$ cat src/rtl/parking_pkg.sv
// Shared types for the car-park gate: FSM states, lane IDs, lane passwords.
package parking_pkg;

    typedef enum logic [1:0] {
        IDLE  = 2'd0,
        AUTH  = 2'd1,
        OPEN  = 2'd2,
        CLOSE = 2'd3
    } state_e;

    typedef enum logic {
        LANE_ENTRY = 1'b0,
        LANE_EXIT  = 1'b1
    } lane_e;

    localparam logic [15:0] ENTRY_PASSWORD = 16'h2719;
    localparam logic [15:0] EXIT_PASSWORD  = 16'h4801;

    function automatic int tmr_bits(input int a, input int b, input int c);
        int m;
        m = a;
        if (b > m) m = b;
        if (c > m) m = c;
        return $clog2(m + 1);
    endfunction

endpackage

$ cat src/rtl/parking_gate_arbiter_timer.sv
// Loadable down-counter shared by all gate phases; holds at zero.
module park_timer #(
    parameter int W = 6
) (
    input  logic         clock_in,
    input  logic         rst_in,
    input  logic         load,
    input  logic         en,
    input  logic [W-1:0] value,
    output logic [W-1:0] count,
    output logic         zero
);

    always_ff @(posedge clock_in or negedge rst_in) begin
        if (!rst_in) begin
            count <= '0;
        end else if (load) begin
            count <= value;
        end else if (en && count != '0) begin
            count <= count - W'(1);
        end
    end

    assign zero = (count == '0);

endmodule

$ cat src/rtl/parking_gate_arbiter.sv
// One barrier shared by entry and exit lanes: round-robin grant,
// auth/open/close sequencing and lot occupancy tracking.
module parking_gate_arbiter
    import parking_pkg::*;
#(
    parameter int CAPACITY     = 8,
    parameter int CNT_W        = 4,
    parameter int AUTH_CYCLES  = 16,
    parameter int OPEN_CYCLES  = 32,
    parameter int CLOSE_CYCLES = 4
) (
    input  logic             clock_in,
    input  logic             rst_in,
    input  logic             entry_req,
    input  logic             exit_req,
    input  logic             entry_pass_ok,
    input  logic             car_cleared,
    output logic             gate_open,
    output logic             entry_grant,
    output logic             exit_grant,
    output logic [CNT_W-1:0] occupancy,
    output logic             lot_full,
    output logic             timeout_err
);

    localparam int TW = tmr_bits(AUTH_CYCLES, OPEN_CYCLES, CLOSE_CYCLES);
    localparam logic [TW-1:0] AUTH_LD  = TW'(AUTH_CYCLES);
    localparam logic [TW-1:0] OPEN_LD  = TW'(OPEN_CYCLES);
    localparam logic [TW-1:0] CLOSE_LD = TW'(CLOSE_CYCLES);
    localparam logic [CNT_W-1:0] CAP_C = CNT_W'(CAPACITY);

    state_e state;
    lane_e  lane;
    lane_e  rr;

    logic          tmr_load;
    logic [TW-1:0] tmr_value;
    logic [TW-1:0] tmr_count;
    logic          tmr_zero;

    logic pick_entry, pick_exit, pass_evt, clr_evt, tmo_evt, close_done;
    logic [CNT_W-1:0] occ_next;

    park_timer #(.W(TW)) u_timer (
        .clock_in (clock_in),
        .rst_in   (rst_in),
        .load     (tmr_load),
        .en       (state != IDLE),
        .value    (tmr_value),
        .count    (tmr_count),
        .zero     (tmr_zero)
    );

    // Pulse inputs win over a timeout landing on the same cycle.
    always_comb begin
        pick_entry = (state == IDLE) && entry_req && !lot_full
                     && (!exit_req || rr == LANE_ENTRY);
        pick_exit  = (state == IDLE) && exit_req && !pick_entry;
        pass_evt   = (state == AUTH) && entry_pass_ok;
        clr_evt    = (state == OPEN) && car_cleared;
        tmo_evt    = tmr_zero && (((state == AUTH) && !entry_pass_ok)
                     || ((state == OPEN) && !car_cleared));
        close_done = (state == CLOSE) && (tmr_zero || tmr_count == TW'(1));
        tmr_load   = 1'b1;
        tmr_value  = '0;
        unique case (1'b1)
            pick_entry:         tmr_value = AUTH_LD;
            pick_exit,
            pass_evt:           tmr_value = OPEN_LD;
            clr_evt, tmo_evt:   tmr_value = CLOSE_LD;
            default:            tmr_load  = 1'b0;
        endcase
    end

    always_comb begin
        occ_next = occupancy;
        if (clr_evt) begin
            if (lane == LANE_ENTRY) begin
                occ_next = (occupancy >= CAP_C) ? CAP_C : occupancy + CNT_W'(1);
            end else begin
                occ_next = (occupancy == '0) ? '0 : occupancy - CNT_W'(1);
            end
        end
    end

    always_ff @(posedge clock_in or negedge rst_in) begin
        if (!rst_in) begin
            state       <= IDLE;
            lane        <= LANE_ENTRY;
            rr          <= LANE_ENTRY;
            gate_open   <= 1'b0;
            entry_grant <= 1'b0;
            exit_grant  <= 1'b0;
            occupancy   <= '0;
            lot_full    <= 1'b0;
            timeout_err <= 1'b0;
        end else begin
            timeout_err <= tmo_evt;
            occupancy   <= occ_next;
            lot_full    <= (occ_next == CAP_C);
            case (state)
                IDLE: begin
                    if (pick_entry) begin
                        state       <= AUTH;
                        lane        <= LANE_ENTRY;
                        rr          <= LANE_EXIT;
                        entry_grant <= 1'b1;
                    end else if (pick_exit) begin
                        state      <= OPEN;
                        lane       <= LANE_EXIT;
                        rr         <= LANE_ENTRY;
                        exit_grant <= 1'b1;
                        gate_open  <= 1'b1;
                    end
                end
                AUTH: begin
                    if (pass_evt) begin
                        state     <= OPEN;
                        gate_open <= 1'b1;
                    end else if (tmo_evt) begin
                        state       <= CLOSE;
                        entry_grant <= 1'b0;
                    end
                end
                OPEN: begin
                    if (clr_evt || tmo_evt) begin
                        state       <= CLOSE;
                        gate_open   <= 1'b0;
                        entry_grant <= 1'b0;
                        exit_grant  <= 1'b0;
                    end
                end
                CLOSE: begin
                    if (close_done) state <= IDLE;
                end
                default: state <= IDLE;
            endcase
        end
    end

endmodule

$ cat config.mk
export PLATFORM = ihp-sg13g2
export DESIGN_NAME = parking_gate_arbiter
export DESIGN_NICKNAME = d
export VERILOG_FILES = /design/src/rtl/parking_pkg.sv /design/src/rtl/parking_gate_arbiter_timer.sv /design/src/rtl/parking_gate_arbiter.sv
export SDC_FILE = /design/constraint.sdc
export NUM_CORES = 1
export LEC_CHECK = 0
export BUFFER_PORTS_ARGS = -buffer_cell sg13g2_buf_2
export CAP_MARGIN = 20
export CORE_MARGIN = 18
export CORE_UTILIZATION = 50
export DETAILED_ROUTE_END_ITERATION = 16
export MAX_ROUTING_LAYER = Metal4
export PLACE_DENSITY = 0.75
export SLEW_MARGIN = 10
export SYNTH_ARGS = -nofsm -noshare
export SYNTH_HDL_FRONTEND = slang
export SYNTH_SLANG_ARGS = --single-unit
$ cat constraint.sdc
create_clock -name clock_in -period 1.1 [get_ports clock_in]
set_input_delay 0.22 -clock clock_in [delete_from_list [all_inputs] [get_ports clock_in]]
set_output_delay 0.22 -clock clock_in [all_outputs]
set_load 0.01 [all_outputs]
======== After elaboration in Yosys (flattened, before gate mapping) ========
Cells that the tools add are included.
operators by class
  div/mod/pow operators ................... 0
  $mul .................................... 0
  shift operators ......................... 0
  $add $sub $neg .......................... 3
  multiplexer cells ....................... 28
  eq/ne operators ......................... 15
  reduce and logical (&&, ||, !) cells .... 38
  $lt $le $gt $ge ......................... 1
  bitwise operators ....................... 1
operators with widths
  kind                                                       count
  one-hot mux 6 bit (3 select lines)                         1
  2-to-1 mux 4 bit                                           4
  inequality test 2 bit (second input constant)              7
  logical AND 1 bit                                          12
  2-to-1 mux 2 bit                                           6
  2-to-1 mux 6 bit                                           2
  2-to-1 mux 1 bit                                           11
  AND reduction 5 bit                                        2
  one-hot mux 2 bit (4 select lines)                         1
  AND reduction 4 bit                                        2
  nonzero test 2 bit                                         4
  equality test 6 x 1 -> 1 bit (second input constant)       1
  zero test 6 bit                                            1
  inequality test 3 bit (second input constant)              2
  one-hot mux 1 bit (3 select lines)                         2
  nonzero test 6 bit                                         1
  subtractor 6 x 1 -> 6 bit (second input constant)          1
  zero test 1 bit                                            5
  OR reduction 5 bit                                         1
  adder 4 x 1 -> 4 bit (second input constant)               1
  equality test 2 bit (second input constant)                2
  equality test 4 bit (second input constant)                1
  greater-or-equal comparator 4 bit (second input constant)  1
  zero test 4 bit                                            1
  10 further kinds                                           14
word-level totals
  output and inout port bits .............. 9
  register bits after elaboration ......... 19
  bits in writable memories ............... 0
  bits in read-only memories .............. 0
  word-level logic and storage cells ...... 96
  latch bits .............................. 0
  memories kept ........................... 0
  input port bits ......................... 6

======== Logic depth before layout (Yosys ltp) ========
Gate-level depths: netlist of the first run.
  depth in word-level cells ............... 9
  mapped depth ............................ 7
  depth with buffers taken out ............ 5

======== Cells and area by module ========
Synthesis of the first run repeated with hierarchy kept, for this count alone.
unflattened totals
  cells, all modules ...................... 146
  area total of the unflattened synthesis .. 2202.6 um2
by module, submodules not included
  module                cells an instance  sequential area each (um2)  area an instance (um2)  instances
  parking_gate_arbiter  101                636.9                       1511.4                  1
  park_timer            45                 293.9                       691.2                   1

======== Worst setup path before layout of the first run ========
No wires, ideal clock.
  path type ............................... register to register
  from .................................... register u_timer.count[3]
  to ...................................... register u_timer.count[3]
  required time ........................... 973 ps
  library setup time ...................... 127 ps
  cell stages (with the launch flop) ...... 6
  path buffers ............................ 0
  clock period less this slack ............ 1050 ps
  setup slack ............................. 50 ps
  arrival time ............................ 924 ps
  cells stage by stage .................... dfrbpq_1 > nor4_2 > and2_2 > o21ai_1 > a221oi_1 > nor2_1
between the ends
  word-level cells in the longest chain between the ends .. 5
  elaborated cells on any way between the ends .. 10
  those cells by class .................... add/sub (1); mux (3); reduce/logical (6)
RTL lines
  what                                                               line                              text
  start: declaration                                                 parking_gate_arbiter_timer.sv:10  output logic [W-1:0] count,
  start signal: assignment                                           parking_gate_arbiter_timer.sv:18  count <= value;
  start signal: assignment                                           parking_gate_arbiter_timer.sv:20  count <= count - W'(1);
  branches (longest 5 deep; another with subtractor 6 x 1 -> 6 bit)  n/a
Several ways; the timed one is not identified. The select of a mux whose other input is x is not followed.
A chain may end at the register's enable or synchronous reset.

======== Worst setup path after layout of the first run ========
  from .................................... register state[0]
  to ...................................... register lot_full
between the ends
  word-level cells in the longest chain between the ends .. 4
RTL lines
  what                      line                         text
  start: declaration        parking_gate_arbiter.sv:32   state_e state;
  start signal: assignment  parking_gate_arbiter.sv:88   state <= IDLE;
  start signal: assignment  parking_gate_arbiter.sv:104  state <= AUTH;
  start signal: assignment  parking_gate_arbiter.sv:109  state <= OPEN;
  equality test 2 bit       parking_gate_arbiter.sv:60   clr_evt = (state == OPEN) && car_cleared;
  logical AND 1 bit         parking_gate_arbiter.sv:60
  2-to-1 mux 4 bit          parking_gate_arbiter.sv:77   if (clr_evt) begin
  via occ_next[2]           parking_gate_arbiter.sv:42   logic [CNT_W-1:0] occ_next;
  equality test 4 bit       parking_gate_arbiter.sv:100  lot_full <= (occ_next == CAP_C);
  end signal: assignment    parking_gate_arbiter.sv:100
  end: declaration          parking_gate_arbiter.sv:22   output logic lot_full,
The timed path passes the listed nets, and every way through them passes these cells.

==> out/results.md, run 1 <==
| Metric | Value | Unit |
|---|---|---|
| Result of the run | finished, final reports clean | - |
| Initial antenna violation count | 0 | - |
| Count of routing violations after the opening detailed-route iteration | 106 | - |
| Share of the yosys chip area belonging to registers | 45.5 | % |
| Post-Route WL | 3930 | µm |
| Cell area reported after detailed placement | 0.00226 | mm² |
| Post-route total power | 2.93 | mW |
| Final Skew | 8.73 | ps |
| Max-slew headroom at the worst pin | 88.8 | % |
| Critical path endpoint category | flip-flop | - |
| DRT antenna net count | 0 | - |
| Hold/Removal Path Class | in -> async | - |
| Class of the most critical setup path | reg -> reg | - |
| Clock buffer depth | 2 | - |
| Fraction of layout cells with a size suffix above 1 | 19.3 | % |
| Global route overflow | 0 | - |
| Clock H-tree levels | 2 | - |
| Static leakage | 101 | nW |
| Cell area after technology mapping | 0.00204 | mm² |
| Maximum number of pins on one net before global-route repair | 9 | - |
| Number of optimization iterations in the first detailed-route pass | 4 | - |
| Worst reg2reg path startpoint | state[0] | - |
| Net count after synthesis | 147 | - |
| Total Routing Usage GR | 8.46 | % |
| Hold buffer count at CTS | 0 | - |
| Placed wire-length estimate after detailed placement | 2930 | µm |
| Flip-flop and latch count after synthesis | 19 | - |
| Number of global-route vias before repair | 1158 | - |
| Finished Core Util | 62.7 | % |
| Total clock buffers created by CTS | 5 | - |
| Number of standard cells after synthesis | 141 | - |
| Worst reg2reg setup slack | 40 | ps |
| Yosys Warn Count | 1 | - |
| Yosys top cell by area | sg13g2_dfrbpq_1 | - |
| Average wire length per cell after detail routing | 21.7 | µm |
| Wire length of the first global-routing pass | 6600 | µm |
| Pins over their fanout limit | 0 | - |
| Synth top area cells | sg13g2_dfrbpq_1 46%, sg13g2_nand2_1 5.3%, sg13g2_nor2_1 5.3% | - |
| Die X | 100 | µm |
| Largest fanout on the critical path | 5 | - |
| Final cell count without fillers | 181 | - |
| Inserted tap cell count | 0 | - |
| Post-synthesis cell type count | 27 | - |
| Fin. max-slew vios | 0 | - |
| Core region area | 0.00383 | mm² |
| Total die area | 0.00999 | mm² |
| N_diodes | 0 | - |
| Layout Nets | 188 | - |
| Worst Max-Slew Pin Slew | 281 | ps |
| Top flip-flop cell by instance count after synthesis | sg13g2_dfrbpq_1 | - |
| Post-route fraction of the period consumed by the critical path | 96.1 | % |
| Clock tree from TritonCTS | built | - |
| Global placer's final weighted congestion | 0.579 | - |
| FF-to-FF path depth | 4 | - |
| Launching element type of the critical path | flip-flop | - |
| Number of cell rows | 16 | - |
| Mean instance size in the synthesized netlist | 14.5 | µm² |
| Max-cap violations | 0 | - |
| Setup tns final | 0 | ps |
| R2r endpoint | lot_full | - |
| Most common cell after layout, fill and taps aside | sg13g2_buf_2 | - |
| Total setup violations reported at the end of the flow | 0 | - |
| Via count | 1149 | - |
| Area share of the leading cell type in the synthesized netlist | 45.5 | % |
| Highest clock rate | 946 | MHz |
| Starting utilization of the core area | 53.4 | % |
| Clock tree sinks | 19 | - |
| Vias per inst | 6.35 | - |
| Final Instance Area | 0.00240 | mm² |
| Height of the chip | 100 | µm |
| Clk Latency, worst-skew pair | 190 | ps |
| Final Hold Fails | 0 | - |
| Clock slew at the register clock pins of the worst setup and hold paths | 60 | ps |
| Highest-count cells in the layout ignoring fill and taps | 24 x sg13g2_buf_2, 20 x sg13g2_buf_1, 17 x sg13g2_dfrbpq_1, 14 x sg13g2_nor2_1, 14 x sg13g2_nand2_1 | - |
| Setup repair after global routing missed its margin | yes | - |
| Drt drc | 0 | - |
| Area growth from synthesis to layout | 17.5 | % |
| Worst vdd ir | 9.84 | mV |
| Power per Cell Area | 1220 | mW/mm² |
| I/O pin cnt | 15 | - |
| Data required time at the worst endpoint | 1140 | ps |
| Clock period minus worst slack | 1060 | ps |
| Number of instances in the placed design | 170 | - |
| Root buffer cell | sg13g2_buf_2 | - |
| Data arrival time of the critical path | 1100 | ps |
| Port Buf Inserts | 14 | - |
==> registers in the layout, indices dropped and copies added (netlist names) <==
register / flops
u_timer.count: 6
gate_open: 1
timeout_err: 1
rr: 1
exit_grant: 1
lot_full: 1
occupancy: 4
state: 2
lane: 1
entry_grant: 1
==> stage by stage <==
step	hold slack [ps]	worst slack (ps)
finish	219	43.2
global route	209	-26.4
CTS	207	23.6
detailed placement	280	-29.1
global placement	278	5.23
floorplan	282	49.6
==> report_power, final <==
part	internal (mW)	switching [mW]
logic	0.556	0.647
registers	1.32	0.160
clock network	0.0935	0.157
==> synth_stat cells (2+ instances only) <==
library cell,count
sg13g2_or3_1,2
sg13g2_a21o_1,4
sg13g2_a221oi_1,2
sg13g2_nand3_1,4
sg13g2_nor2_1,15
sg13g2_nand2_1,15
sg13g2_nor3_1,3
sg13g2_buf_4,2
sg13g2_buf_2,2
sg13g2_o21ai_1,11
sg13g2_and2_1,6
sg13g2_a22oi_1,5
sg13g2_nand3b_1,3
sg13g2_nor4_1,4
sg13g2_nand2b_1,3
sg13g2_nor2b_1,6
sg13g2_or2_1,4
sg13g2_a21oi_1,11
sg13g2_dfrbpq_1,19
sg13g2_inv_1,11
sg13g2_nand4_1,3
==> worst max path at each step <==
stage / start / to / slack, ps / cells past startpoint
5_1_grt: state[0] / lot_full / -30 / 4
2_1_floorplan: u_timer.count[3] / u_timer.count[3] / 50 / 5
4_1_cts: lane / lot_full / 20 / 5
3_5_place_dp: car_cleared / lot_full / -30 / 5
6_report: state[0] / lot_full / 40 / 4
3_3_place_gp: car_cleared / lot_full / 5 / 6
==> per-layer routing <==
metal / vias up / wire length (µm) / GRT usage (%) / part of all wire [%]
Metal4: 0 / 157 / 0 / 4.0
Metal2: 530 / 1890 / 15.0 / 48
Metal3: 40 / 1880 / 9.95 / 48
Metal5: - / 0 / - / 0
Metal1: 579 / - / - / -
==> cells by family after synthesis <==
logic type,synth area share [%]
AO/OA/AOI/OAI,16.3
XOR/XNOR,0.710
buffers and inverters,5.59
flip-flops,45.5
AND/OR/NAND/NOR,31.9
==> worst max-delay path: stages, from the launching register on <==
cell	delay [ps]
sg13g2_dfrbpq_2	210
sg13g2_nand3b_1	200
sg13g2_o21ai_1	140
sg13g2_nand4_1	180
sg13g2_nor4_2	180
==> area by class of cell <==
class | count | area [µm²]
Fill cell | 208 | 1430
Clock buffer | 5 | 45.4
Inverter | 11 | 59.9
Clock inverter | 1 | 5.44
Timing Repair Buffer | 39 | 318
Sequential cell | 19 | 934
Multi-Input combinational cell | 106 | 1040
==> repair_timing <==
action | CTS | global route
setup buffers | 1 | 4
pin swaps | 2 | 6
gates resized for setup | 2 | 8
endpoints found under the setup margin | 4 | 8
No activity file was read; power rests on OpenSTA's default activity.
==> run 2: changes to the inputs <==
==> constraint.sdc (replaced) <==
create_clock -name clock_in -period 1.1 [get_ports clock_in]
set_input_delay 0.33 -clock clock_in [delete_from_list [all_inputs] [get_ports clock_in]]
set_output_delay 0.33 -clock clock_in [all_outputs]
set_load 0.01 [all_outputs]
==> run 2 against run 1 <==
Die area unchanged. Count of clock-buffer cells in the layout is the same. Wire length grew 0.20%. Worst setup slack better by 2.7 ps. Non-clock buffer count rose by 1. Power down 0.78%. Cell count increased by 0.55%. Combinational power fell by 3%. Flip-flop and latch count unchanged. Critical path type unchanged. Largest cell class unchanged.
==> out/results.md, run 2 (synthesis results as in run 1) <==
| Metric | Value | Unit | Change |
|---|---|---|---|
| Class of the most critical setup path | reg -> reg | - | unchanged |
| Slowest cell on crit path | sg13g2_dfrbpq_1 | - | was sg13g2_dfrbpq_2 |
| Net switching component of the power | 0.947 | mW | was 0.964 mW |
| Height of the chip | 100 | µm | unchanged |
| Clock period minus worst slack | 1050 | ps | was 1060 ps |
| Largest fanout on the critical path | 7 | - | was 5 |
| Share of power burned in combinational logic | 39.7 | % | was 41.1% |
| Final Skew | 8.59 | ps | was 8.73 ps |
| Post-route fraction of the period consumed by the critical path | 95.8 | % | was 96.1% |
| Result of the run | finished, final reports clean | - | unchanged |
| Max-slew headroom at the worst pin | 90.6 | % | was 88.8% |
| Maximum number of pins on one net before global-route repair | 9 | - | unchanged |
| Power per Cell Area | 1210 | mW/mm² | was 1220 mW/mm² |
| Layout Nets | 189 | - | was 188 |
| Total setup violations reported at the end of the flow | 0 | - | unchanged |
| Worst reg2reg path startpoint | occupancy[1] | - | was state[0] |
| Clock slew at the register clock pins of the worst setup and hold paths | 60 | ps | about the same |
| Number of filler instances in the final layout | 216 | - | was 208 |
| Number of optimization iterations in the first detailed-route pass | 4 | - | unchanged |
| Critical Path Max Stage Delay | 260 | ps | was 210 ps |
| Total Routing Usage GR | 8.54 | % | was 8.46% |
| Metal4 demand-to-capacity share in global routing | 0.602 | % | was 0% |
| Post-Route WL | 3940 | µm | was 3930 µm |
| Top flop regs | u_timer.count: 6 flops, occupancy: 4 flops, state: 2 flops | - | unchanged |
| Number of cell rows | 16 | - | unchanged |
| Fin. max-slew vios | 0 | - | unchanged |
| Initial antenna violation count | 0 | - | unchanged |
| Metal3 Resource Use GR | 9.91 | % | was 9.95% |
| Max-cap violations | 0 | - | unchanged |
| Data arrival time of the critical path | 1100 | ps | about the same |
| Setup tns final | 0 | ps | unchanged |
| Root buffer cell | sg13g2_buf_2 | - | unchanged |
| Clock tree sinks | 19 | - | unchanged |
| Worst Hold Launch | entry_grant | - |  |
| N_diodes | 0 | - | unchanged |
| Largest register FFs | 6 | - | unchanged |
| Total clock buffers created by CTS | 5 | - | unchanged |
| Layer with the highest usage after global routing | Metal2 | - | unchanged |
| Global placer's final weighted congestion | 0.634 | - | was 0.579 |
| Fraction of layout cells with a size suffix above 1 | 19.8 | % | was 19.3% |
| Hold/Removal Path Class | reg -> reg | - | was in -> async |
| Worst path bufs/invs | 0 | - | unchanged |
| Critical path endpoint category | flip-flop | - | unchanged |
| Clock tree from TritonCTS | built | - | unchanged |
| Count of routing violations after the opening detailed-route iteration | 116 | - | was 106 |
| Via count | 1156 | - | was 1149 |
| Pins over their fanout limit | 0 | - | unchanged |
| Core region area | 0.00383 | mm² | unchanged |
| Starting utilization of the core area | 53.4 | % | unchanged |
| Cell area reported after detailed placement | 0.00228 | mm² | was 0.00226 mm² |
| I/O pin cnt | 15 | - | unchanged |
| Chain of cells forming the critical path | or2_1 -> a21oi_1 -> o21ai_1 -> nand4_1 -> nor4_2 | - | was nand3b_1 -> o21ai_1 -> nand4_1 -> nor4_2 |
| Metal2 track demand over resource in global routing | 14.7 | % | was 15.0% |
| Internal cell power | 1.96 | mW | was 1.97 mW |
| Clock H-tree levels | 2 | - | unchanged |
| Setup repair after global routing missed its margin | yes | - | unchanged |
| Vias per inst | 6.35 | - | about the same |
| Final Instance Area | 0.00240 | mm² | about the same |
| Final Hold Fails | 0 | - | unchanged |
| Port Buf Inserts | 14 | - | unchanged |
| Post-route total power | 2.91 | mW | was 2.93 mW |
| Inserted tap cell count | 0 | - | unchanged |
| Worst vdd ir | 8.12 | mV | was 9.84 mV |
| Highest-count cells in the layout ignoring fill and taps | 23 x sg13g2_buf_2, 22 x sg13g2_buf_1, 14 x sg13g2_nor2_1, 14 x sg13g2_nand2_1, 14 x sg13g2_dfrbpq_1 | - | was 24 x sg13g2_buf_2, 20 x sg13g2_buf_1, 17 x sg13g2_dfrbpq_1, 14 x sg13g2_nor2_1, 14 x sg13g2_nand2_1 |
| Clock buffer depth | 2 | - | unchanged |
| Wire length of the first global-routing pass | 6590 | µm | was 6600 µm |
| Number of global-route vias before repair | 1138 | - | was 1158 |
| Launching element type of the critical path | flip-flop | - | unchanged |
| Highest clock rate | 949 | MHz | was 946 MHz |
| Worst Max-Slew Pin Slew | 235 | ps | was 281 ps |
| Hold buffer count at CTS | 0 | - | unchanged |
| Register with the most flip-flops | u_timer.count | - | unchanged |
| Die X | 100 | µm | unchanged |
| Static leakage | 99.5 | nW | was 101 nW |
| Area growth from synthesis to layout | 17.1 | % | was 17.5% |
| Worst Setup SP | occupancy[1] | - | was state[0] |
| Sequential power share | 51.7 | % | was 50.4% |
| Critical path's top delay family | simple AND/OR/NAND/NOR gates | - | unchanged |
| DRT antenna net count | 0 | - | unchanged |
| Most common cell after layout, fill and taps aside | sg13g2_buf_2 | - | unchanged |
| Data required time at the worst endpoint | 1150 | ps | was 1140 ps |
| Switch share | 32.5 | % | was 32.9% |
| Clk Latency, worst-skew pair | 200 | ps | was 190 ps |
| Placed wire-length estimate after detailed placement | 3030 | µm | was 2930 µm |
| Total die area | 0.00999 | mm² | unchanged |
| Average wire length per cell after detail routing | 21.7 | µm | about the same |
| Worst reg2reg setup slack | 50 | ps | was 40 ps |
| Drt drc | 0 | - | unchanged |
| Global route overflow | 0 | - | unchanged |
| Finished Core Util | 62.5 | % | was 62.7% |
| Clk network pwr share | 8.6 | % | about the same |
==> run 2: worst reg2reg max path: stages, from the launching register on <==
cell	delay [ps]
sg13g2_dfrbpq_1	260
sg13g2_or2_1	120
sg13g2_a21oi_1	70
sg13g2_o21ai_1	130
sg13g2_nand4_1	210
sg13g2_nor4_2	130
==> run 2: power by group through the flow <==
stage / Sequential (mW) / Clock (mW) / Combinational, mW
5_1_grt: 1.54 / 0.283 / 1.31
4_1_cts: 1.49 / 0.255 / 1.11
3_3_place_gp: 1.49 / 0 / 1.07
2_1_floorplan: 1.47 / 0 / 0.788
3_5_place_dp: 1.50 / 0 / 1.10
6_report: 1.51 / 0.249 / 1.16
==> run 2: timing repair <==
action / 4_1_cts / 5_1_grt
resized for setup: 1 / 9
endpoints found under the setup margin: 1 / 13
pin swaps: 2 / 8
setup buffers: 2 / 3
==> run 2: metal layers <==
metal | vias to the layer above | wire (µm) | part of all wire [%]
Metal1 | 583 | - | -
Metal2 | 520 | 1850 | 47
Metal3 | 53 | 1800 | 46
Metal4 | 0 | 293 | 7.4
Metal5 | - | 0 | 0
==> run 2: path summary, 6_finish.rpt <==
| path | end | depth (start not counted) |
|---|---|---|
| worst max-delay path | lot_full | 5 |
| worst min-delay path | entry_grant | 2 |
| worst max register to register | lot_full | 5 |
| worst min register to register | entry_grant | 2 |
| max in group asynchronous | u_timer.count[0] | 2 |
| min in group asynchronous | lane | 1 |
==> run 2: final cells by class <==
| class | count | area, µm² | area share, % |
|---|---|---|---|
| Timing Repair Buffer | 40 | 323 | 13.5 |
| Inverter | 11 | 59.9 | 2.50 |
| Sequential cell | 19 | 940 | 39.2 |
| Multi-Input combinational cell | 106 | 1020 | 42.7 |
| Clock buffer | 5 | 45.4 | 1.89 |
| Clock inverter | 1 | 5.44 | 0.227 |
==> run 2: per-stage QoR <==
step,hold WS [ps],setup slack (ps),std cells
global placement,276,-59.9,172
global route,318,-26.6,182
finish,300,45.9,182
detailed placement,285,-125,172
CTS,307,2.97,180
floorplan,282,38.6,141
==> run 3: changes to the inputs <==
--- a/config.mk
+++ b/config.mk
@@ -15,4 +15,5 @@
 export SLEW_MARGIN = 10
 export SYNTH_ARGS = -nofsm -noshare
 export SYNTH_HDL_FRONTEND = slang
+export SYNTH_HIERARCHICAL = 1
 export SYNTH_SLANG_ARGS = --single-unit
==> run 3 against run 2 <==
The run now ends with negative setup slack unresolved. Cell area grew 12%. Clock skew grew 7.1 ps. Combinational power grew 36%. Synthesized cell count grew 3.5%. Via count grew 7.1%. Sequential power is essentially flat. Die area grew 4.9%. First-iteration DRC count shrank 14%. Critical endpoint is now u_timer/count[2].
==> out/results.md, run 3 <==
| Metric | Value | Unit | Change |
|---|---|---|---|
| Highest clock rate | 728 | MHz | was 949 MHz |
| Number of global-route vias before repair | 1128 | - | was 1138 |
| Most frequent cells after synthesis | 19 x sg13g2_dfrbpq_1, 16 x sg13g2_nor2_1, 15 x sg13g2_o21ai_1 | - | was 19 x sg13g2_dfrbpq_1, 15 x sg13g2_nand2_1, 15 x sg13g2_nor2_1 |
| I/O pin cnt | 15 | - | unchanged |
| Pre-CTS WS | -333 | ps | was -125 ps |
| Cell area reported after detailed placement | 0.00251 | mm² | was 0.00228 mm² |
| Main combinational cell family by area after synthesis | simple AND/OR/NAND/NOR gates | - | unchanged |
| Global placer's final weighted congestion | 0.572 | - | was 0.634 |
| Critical path's top delay family | simple AND/OR/NAND/NOR gates | - | unchanged |
| Drt drc | 0 | - | unchanged |
| Root buffer cell | sg13g2_buf_2 | - | unchanged |
| Critical Path Max Stage Delay | 200 | ps | was 260 ps |
| Clock buffer depth | 2 | - | unchanged |
| Count of routing violations after the opening detailed-route iteration | 100 | - | was 116 |
| Number of standard cells after synthesis | 146 | - | was 141 |
| Yosys Warn Count | 4 | - | was 1 |
| Vias per inst | 6.22 | - | was 6.35 |
| Worst Max-Slew Pin Slew | 216 | ps | was 235 ps |
| Flip-flop and latch count after synthesis | 19 | - | unchanged |
| Wire length of the first global-routing pass | 7240 | µm | was 6590 µm |
| Maximum number of pins on one net before global-route repair | 9 | - | unchanged |
| Data arrival time of the critical path | 1460 | ps | was 1100 ps |
| FF-to-FF path depth | 10 | - | was 5 |
| Post-route total power | 3.37 | mW | was 2.91 mW |
| Worst reg2reg path startpoint | u_timer/count[3] | - | was occupancy[1] |
| Largest fanout on the critical path | 6 | - | was 7 |
| Launching element type of the critical path | flip-flop | - | unchanged |
| Clock tree sinks | 19 | - | unchanged |
| Max-cap violations | 0 | - | unchanged |
| Clock H-tree levels | 2 | - | unchanged |
| Clock slew at the register clock pins of the worst setup and hold paths | 70 | ps | was 60 ps |
| Synth top area cells | sg13g2_dfrbpq_1 42%, sg13g2_o21ai_1 6.2%, sg13g2_nor2_1 5.3% | - | was sg13g2_dfrbpq_1 46%, sg13g2_nand2_1 5.3%, sg13g2_nor2_1 5.3% |
| N_diodes | 0 | - | unchanged |
| Layer with the highest usage after global routing | Metal2 | - | unchanged |
| Max-slew headroom at the worst pin | 91.4 | % | was 90.6% |
| Die X | 102 | µm | was 100 µm |
| Via count | 1238 | - | was 1156 |
| Inserted tap cell count | 0 | - | unchanged |
| Fraction of layout cells with a size suffix above 1 | 24.1 | % | was 19.8% |
| Critical path depth | 10 | - | was 5 |
| Share of the yosys chip area belonging to registers | 42.3 | % | was 45.5% |
| Final Skew | 15.7 | ps | was 8.59 ps |
| Final Hold Fails | 0 | - | unchanged |
| Metal4 demand-to-capacity share in global routing | 0.139 | % | was 0.602% |
| Most common cell after layout, fill and taps aside | sg13g2_buf_1 | - | was sg13g2_buf_2 |
| Post-Route WL | 4650 | µm | was 3940 µm |
| Total setup violations reported at the end of the flow | 8 | - | was 0 |
| Highest-count cells in the layout ignoring fill and taps | 30 x sg13g2_buf_1, 22 x sg13g2_buf_2, 15 x sg13g2_o21ai_1, 14 x sg13g2_nor2_1, 14 x sg13g2_dfrbpq_1 | - | was 23 x sg13g2_buf_2, 22 x sg13g2_buf_1, 14 x sg13g2_nor2_1, 14 x sg13g2_nand2_1, 14 x sg13g2_dfrbpq_1 |
| Area growth from synthesis to layout | 22.3 | % | was 17.1% |
| Worst path bufs/invs | 1 | - | was 0 |
| Top flip-flop cell by instance count after synthesis | sg13g2_dfrbpq_1 | - | unchanged |
| Number of optimization iterations in the first detailed-route pass | 4 | - | unchanged |
| Clk Latency, worst-skew pair | 200 | ps | about the same |
| Number of cell rows | 17 | - | was 16 |
| Yosys top cell by area | sg13g2_dfrbpq_1 | - | unchanged |
| Result of the run | complete, but fails checks | - | was finished, final reports clean |
| Power per Cell Area | 1250 | mW/mm² | was 1210 mW/mm² |
| Clock period minus worst slack | 1370 | ps | was 1050 ps |
| Critical path destination | u_timer/count[2] | - | was lot_full |
| Metal2 track demand over resource in global routing | 18.0 | % | was 14.7% |
| Mean instance size in the synthesized netlist | 15.1 | µm² | was 14.5 µm² |
| Port Buf Inserts | 14 | - | unchanged |
| Post-route fraction of the period consumed by the critical path | 125 | % | was 95.8% |
| Total die area | 0.0105 | mm² | was 0.00999 mm² |
| Average wire length per cell after detail routing | 23.3 | µm | was 21.7 µm |
| Top-count cell post-synth | sg13g2_dfrbpq_1 | - | unchanged |
| Layout Nets | 204 | - | was 189 |
| DRT antenna net count | 0 | - | unchanged |
| Initial antenna violation count | 0 | - | unchanged |
| Share of synthesized area spent on multiplexers | 2.55 | % | was 0% |
| Post-synthesis cell type count | 35 | - | was 27 |
| Top flop regs | u_timer/count: 6 flops, occupancy: 4 flops, state: 2 flops | - | was u_timer.count: 6 flops, occupancy: 4 flops, state: 2 flops |
| Largest register FFs | 6 | - | unchanged |
| Class of the most critical setup path | reg -> reg | - | unchanged |
| Clock tree from TritonCTS | built | - | unchanged |
| Worst Setup SP | u_timer/count[3] | - | was occupancy[1] |
| Critical path endpoint category | flip-flop | - | unchanged |
| Parity-gate share of the synthesized area counting xor and xnor cells | 0.659 | % | was 0.710% |
| Slowest cell on crit path | sg13g2_dfrbpq_2 | - | was sg13g2_dfrbpq_1 |
| Total clock buffers created by CTS | 5 | - | unchanged |
| Register with the most flip-flops | u_timer/count | - | was u_timer.count |
| Worst reg2reg setup slack | -270 | ps | was 50 ps |
| Static leakage | 114 | nW | was 99.5 nW |
| Final cell count without fillers | 199 | - | was 182 |
| Chain of cells forming the critical path | or3_2 -> nor4_2 -> nand2_1 -> nor3_2 -> a21o_1 -> a21o_2 -> buf_8 -> or2_1 -> or4_1 -> nand3_1 | - | was or2_1 -> a21oi_1 -> o21ai_1 -> nand4_1 -> nor4_2 |
| Height of the chip | 102 | µm | was 100 µm |
| Complex-gate fraction of the synthesized area | 15.6 | % | was 16.3% |
| Cell area after technology mapping | 0.00220 | mm² | was 0.00204 mm² |
| Worst vdd ir | 14.5 | mV | was 8.12 mV |
| Data required time at the worst endpoint | 1180 | ps | was 1150 ps |
| Placed wire-length estimate after detailed placement | 3340 | µm | was 3030 µm |
| Starting utilization of the core area | 52.1 | % | was 53.4% |
| Fin. max-slew vios | 0 | - | unchanged |
| Core region area | 0.00423 | mm² | was 0.00383 mm² |
| Number of instances in the placed design | 187 | - | was 172 |
| Violated checks | negative setup slack | - |  |
| R2r endpoint | u_timer/count[2] | - | was lot_full |
| Setup repair after global routing missed its margin | yes | - | unchanged |
| Total Routing Usage GR | 8.77 | % | was 8.54% |
| Hold/Removal Path Class | in -> async | - | was reg -> reg |
| Setup slack of the critical path after layout | -274 | ps | was 45.9 ps |
| Metal3 Resource Use GR | 8.36 | % | was 9.91% |
| Pins over their fanout limit | 0 | - | unchanged |
| Global route overflow | 0 | - | unchanged |
| Area share of the leading cell type in the synthesized netlist | 42.3 | % | was 45.5% |
| Simple-gate share of the synthesized area | 31.1 | % | was 31.9% |
| Final Instance Area | 0.00269 | mm² | was 0.00240 mm² |
-- run 3: cell types whose count changed after synthesis, moves of 4 or more --
cell             before  now
sg13g2_nand2_1       15    5
sg13g2_nand2b_1       3    8
sg13g2_nor2b_1        6   10
sg13g2_o21ai_1       11   15
sg13g2_and2_1         6    2
-- run 3: area by class of cell --
cell class / count / area (µm²)
clock buffer: 7 / 59.9
clock inverter: 1 / 5.44
fill: 211 / 1530
inverter: 9 / 50.8
multi-input combinational: 109 / 1130
sequential: 19 / 940
tie: 3 / 21.8
timing repair buffer: 51 / 490
-- run 3: timing repair --
| action | CTS | global route |
|---|---|---|
| hold buffers | 0 | 0 |
| gates resized for setup | 12 | 5 |
| setup buffers | 12 | 3 |
| endpoints found under the setup margin | 11 | 18 |
| pin swaps | 9 | 0 |
-- run 3: worst min-delay path by stage --
stage | start | end | slack, ps | depth (start not counted)
finish | rst_in | occupancy[3] | 330 | 1
global route | rst_in | occupancy[3] | 320 | 1
CTS | rst_in | occupancy[1] | 340 | 1
detailed placement | rr | rr | 320 | 1
global placement | rr | rr | 310 | 1
floorplan | rr | rr | 300 | 1
-- run 3: cells by family after synthesis --
logic type | count (synthesis)
other cells | 1
compound gates | 34
xor+xnor | 1
flops | 19
buf+inv | 17
simple gates | 71
mux | 3
-- run 3: metal layers --
layer   vias to the layer above  wire [µm]
Metal1                      622          -
Metal2                      534       2480
Metal5                        -          0
Metal3                       82       1730
Metal4                        0        442
-- run 3: stage by stage --
stage               util, %  setup TNS, ps  hold WS (ps)
global route           63.8          -2550           320
detailed placement     59.3          -1850           317
finish                 63.8          -1560           333
floorplan                 -          -1810           303
CTS                    64.0          -1540           336
global placement       59.3          -1100           311
-- run 3: where the power goes --
part           switching, mW  total [mW]  internal (mW)
Sequential             0.165        1.50           1.34
Clock                  0.168       0.282          0.114
Combinational          0.769        1.58          0.815
Total                   1.10        3.37           2.26
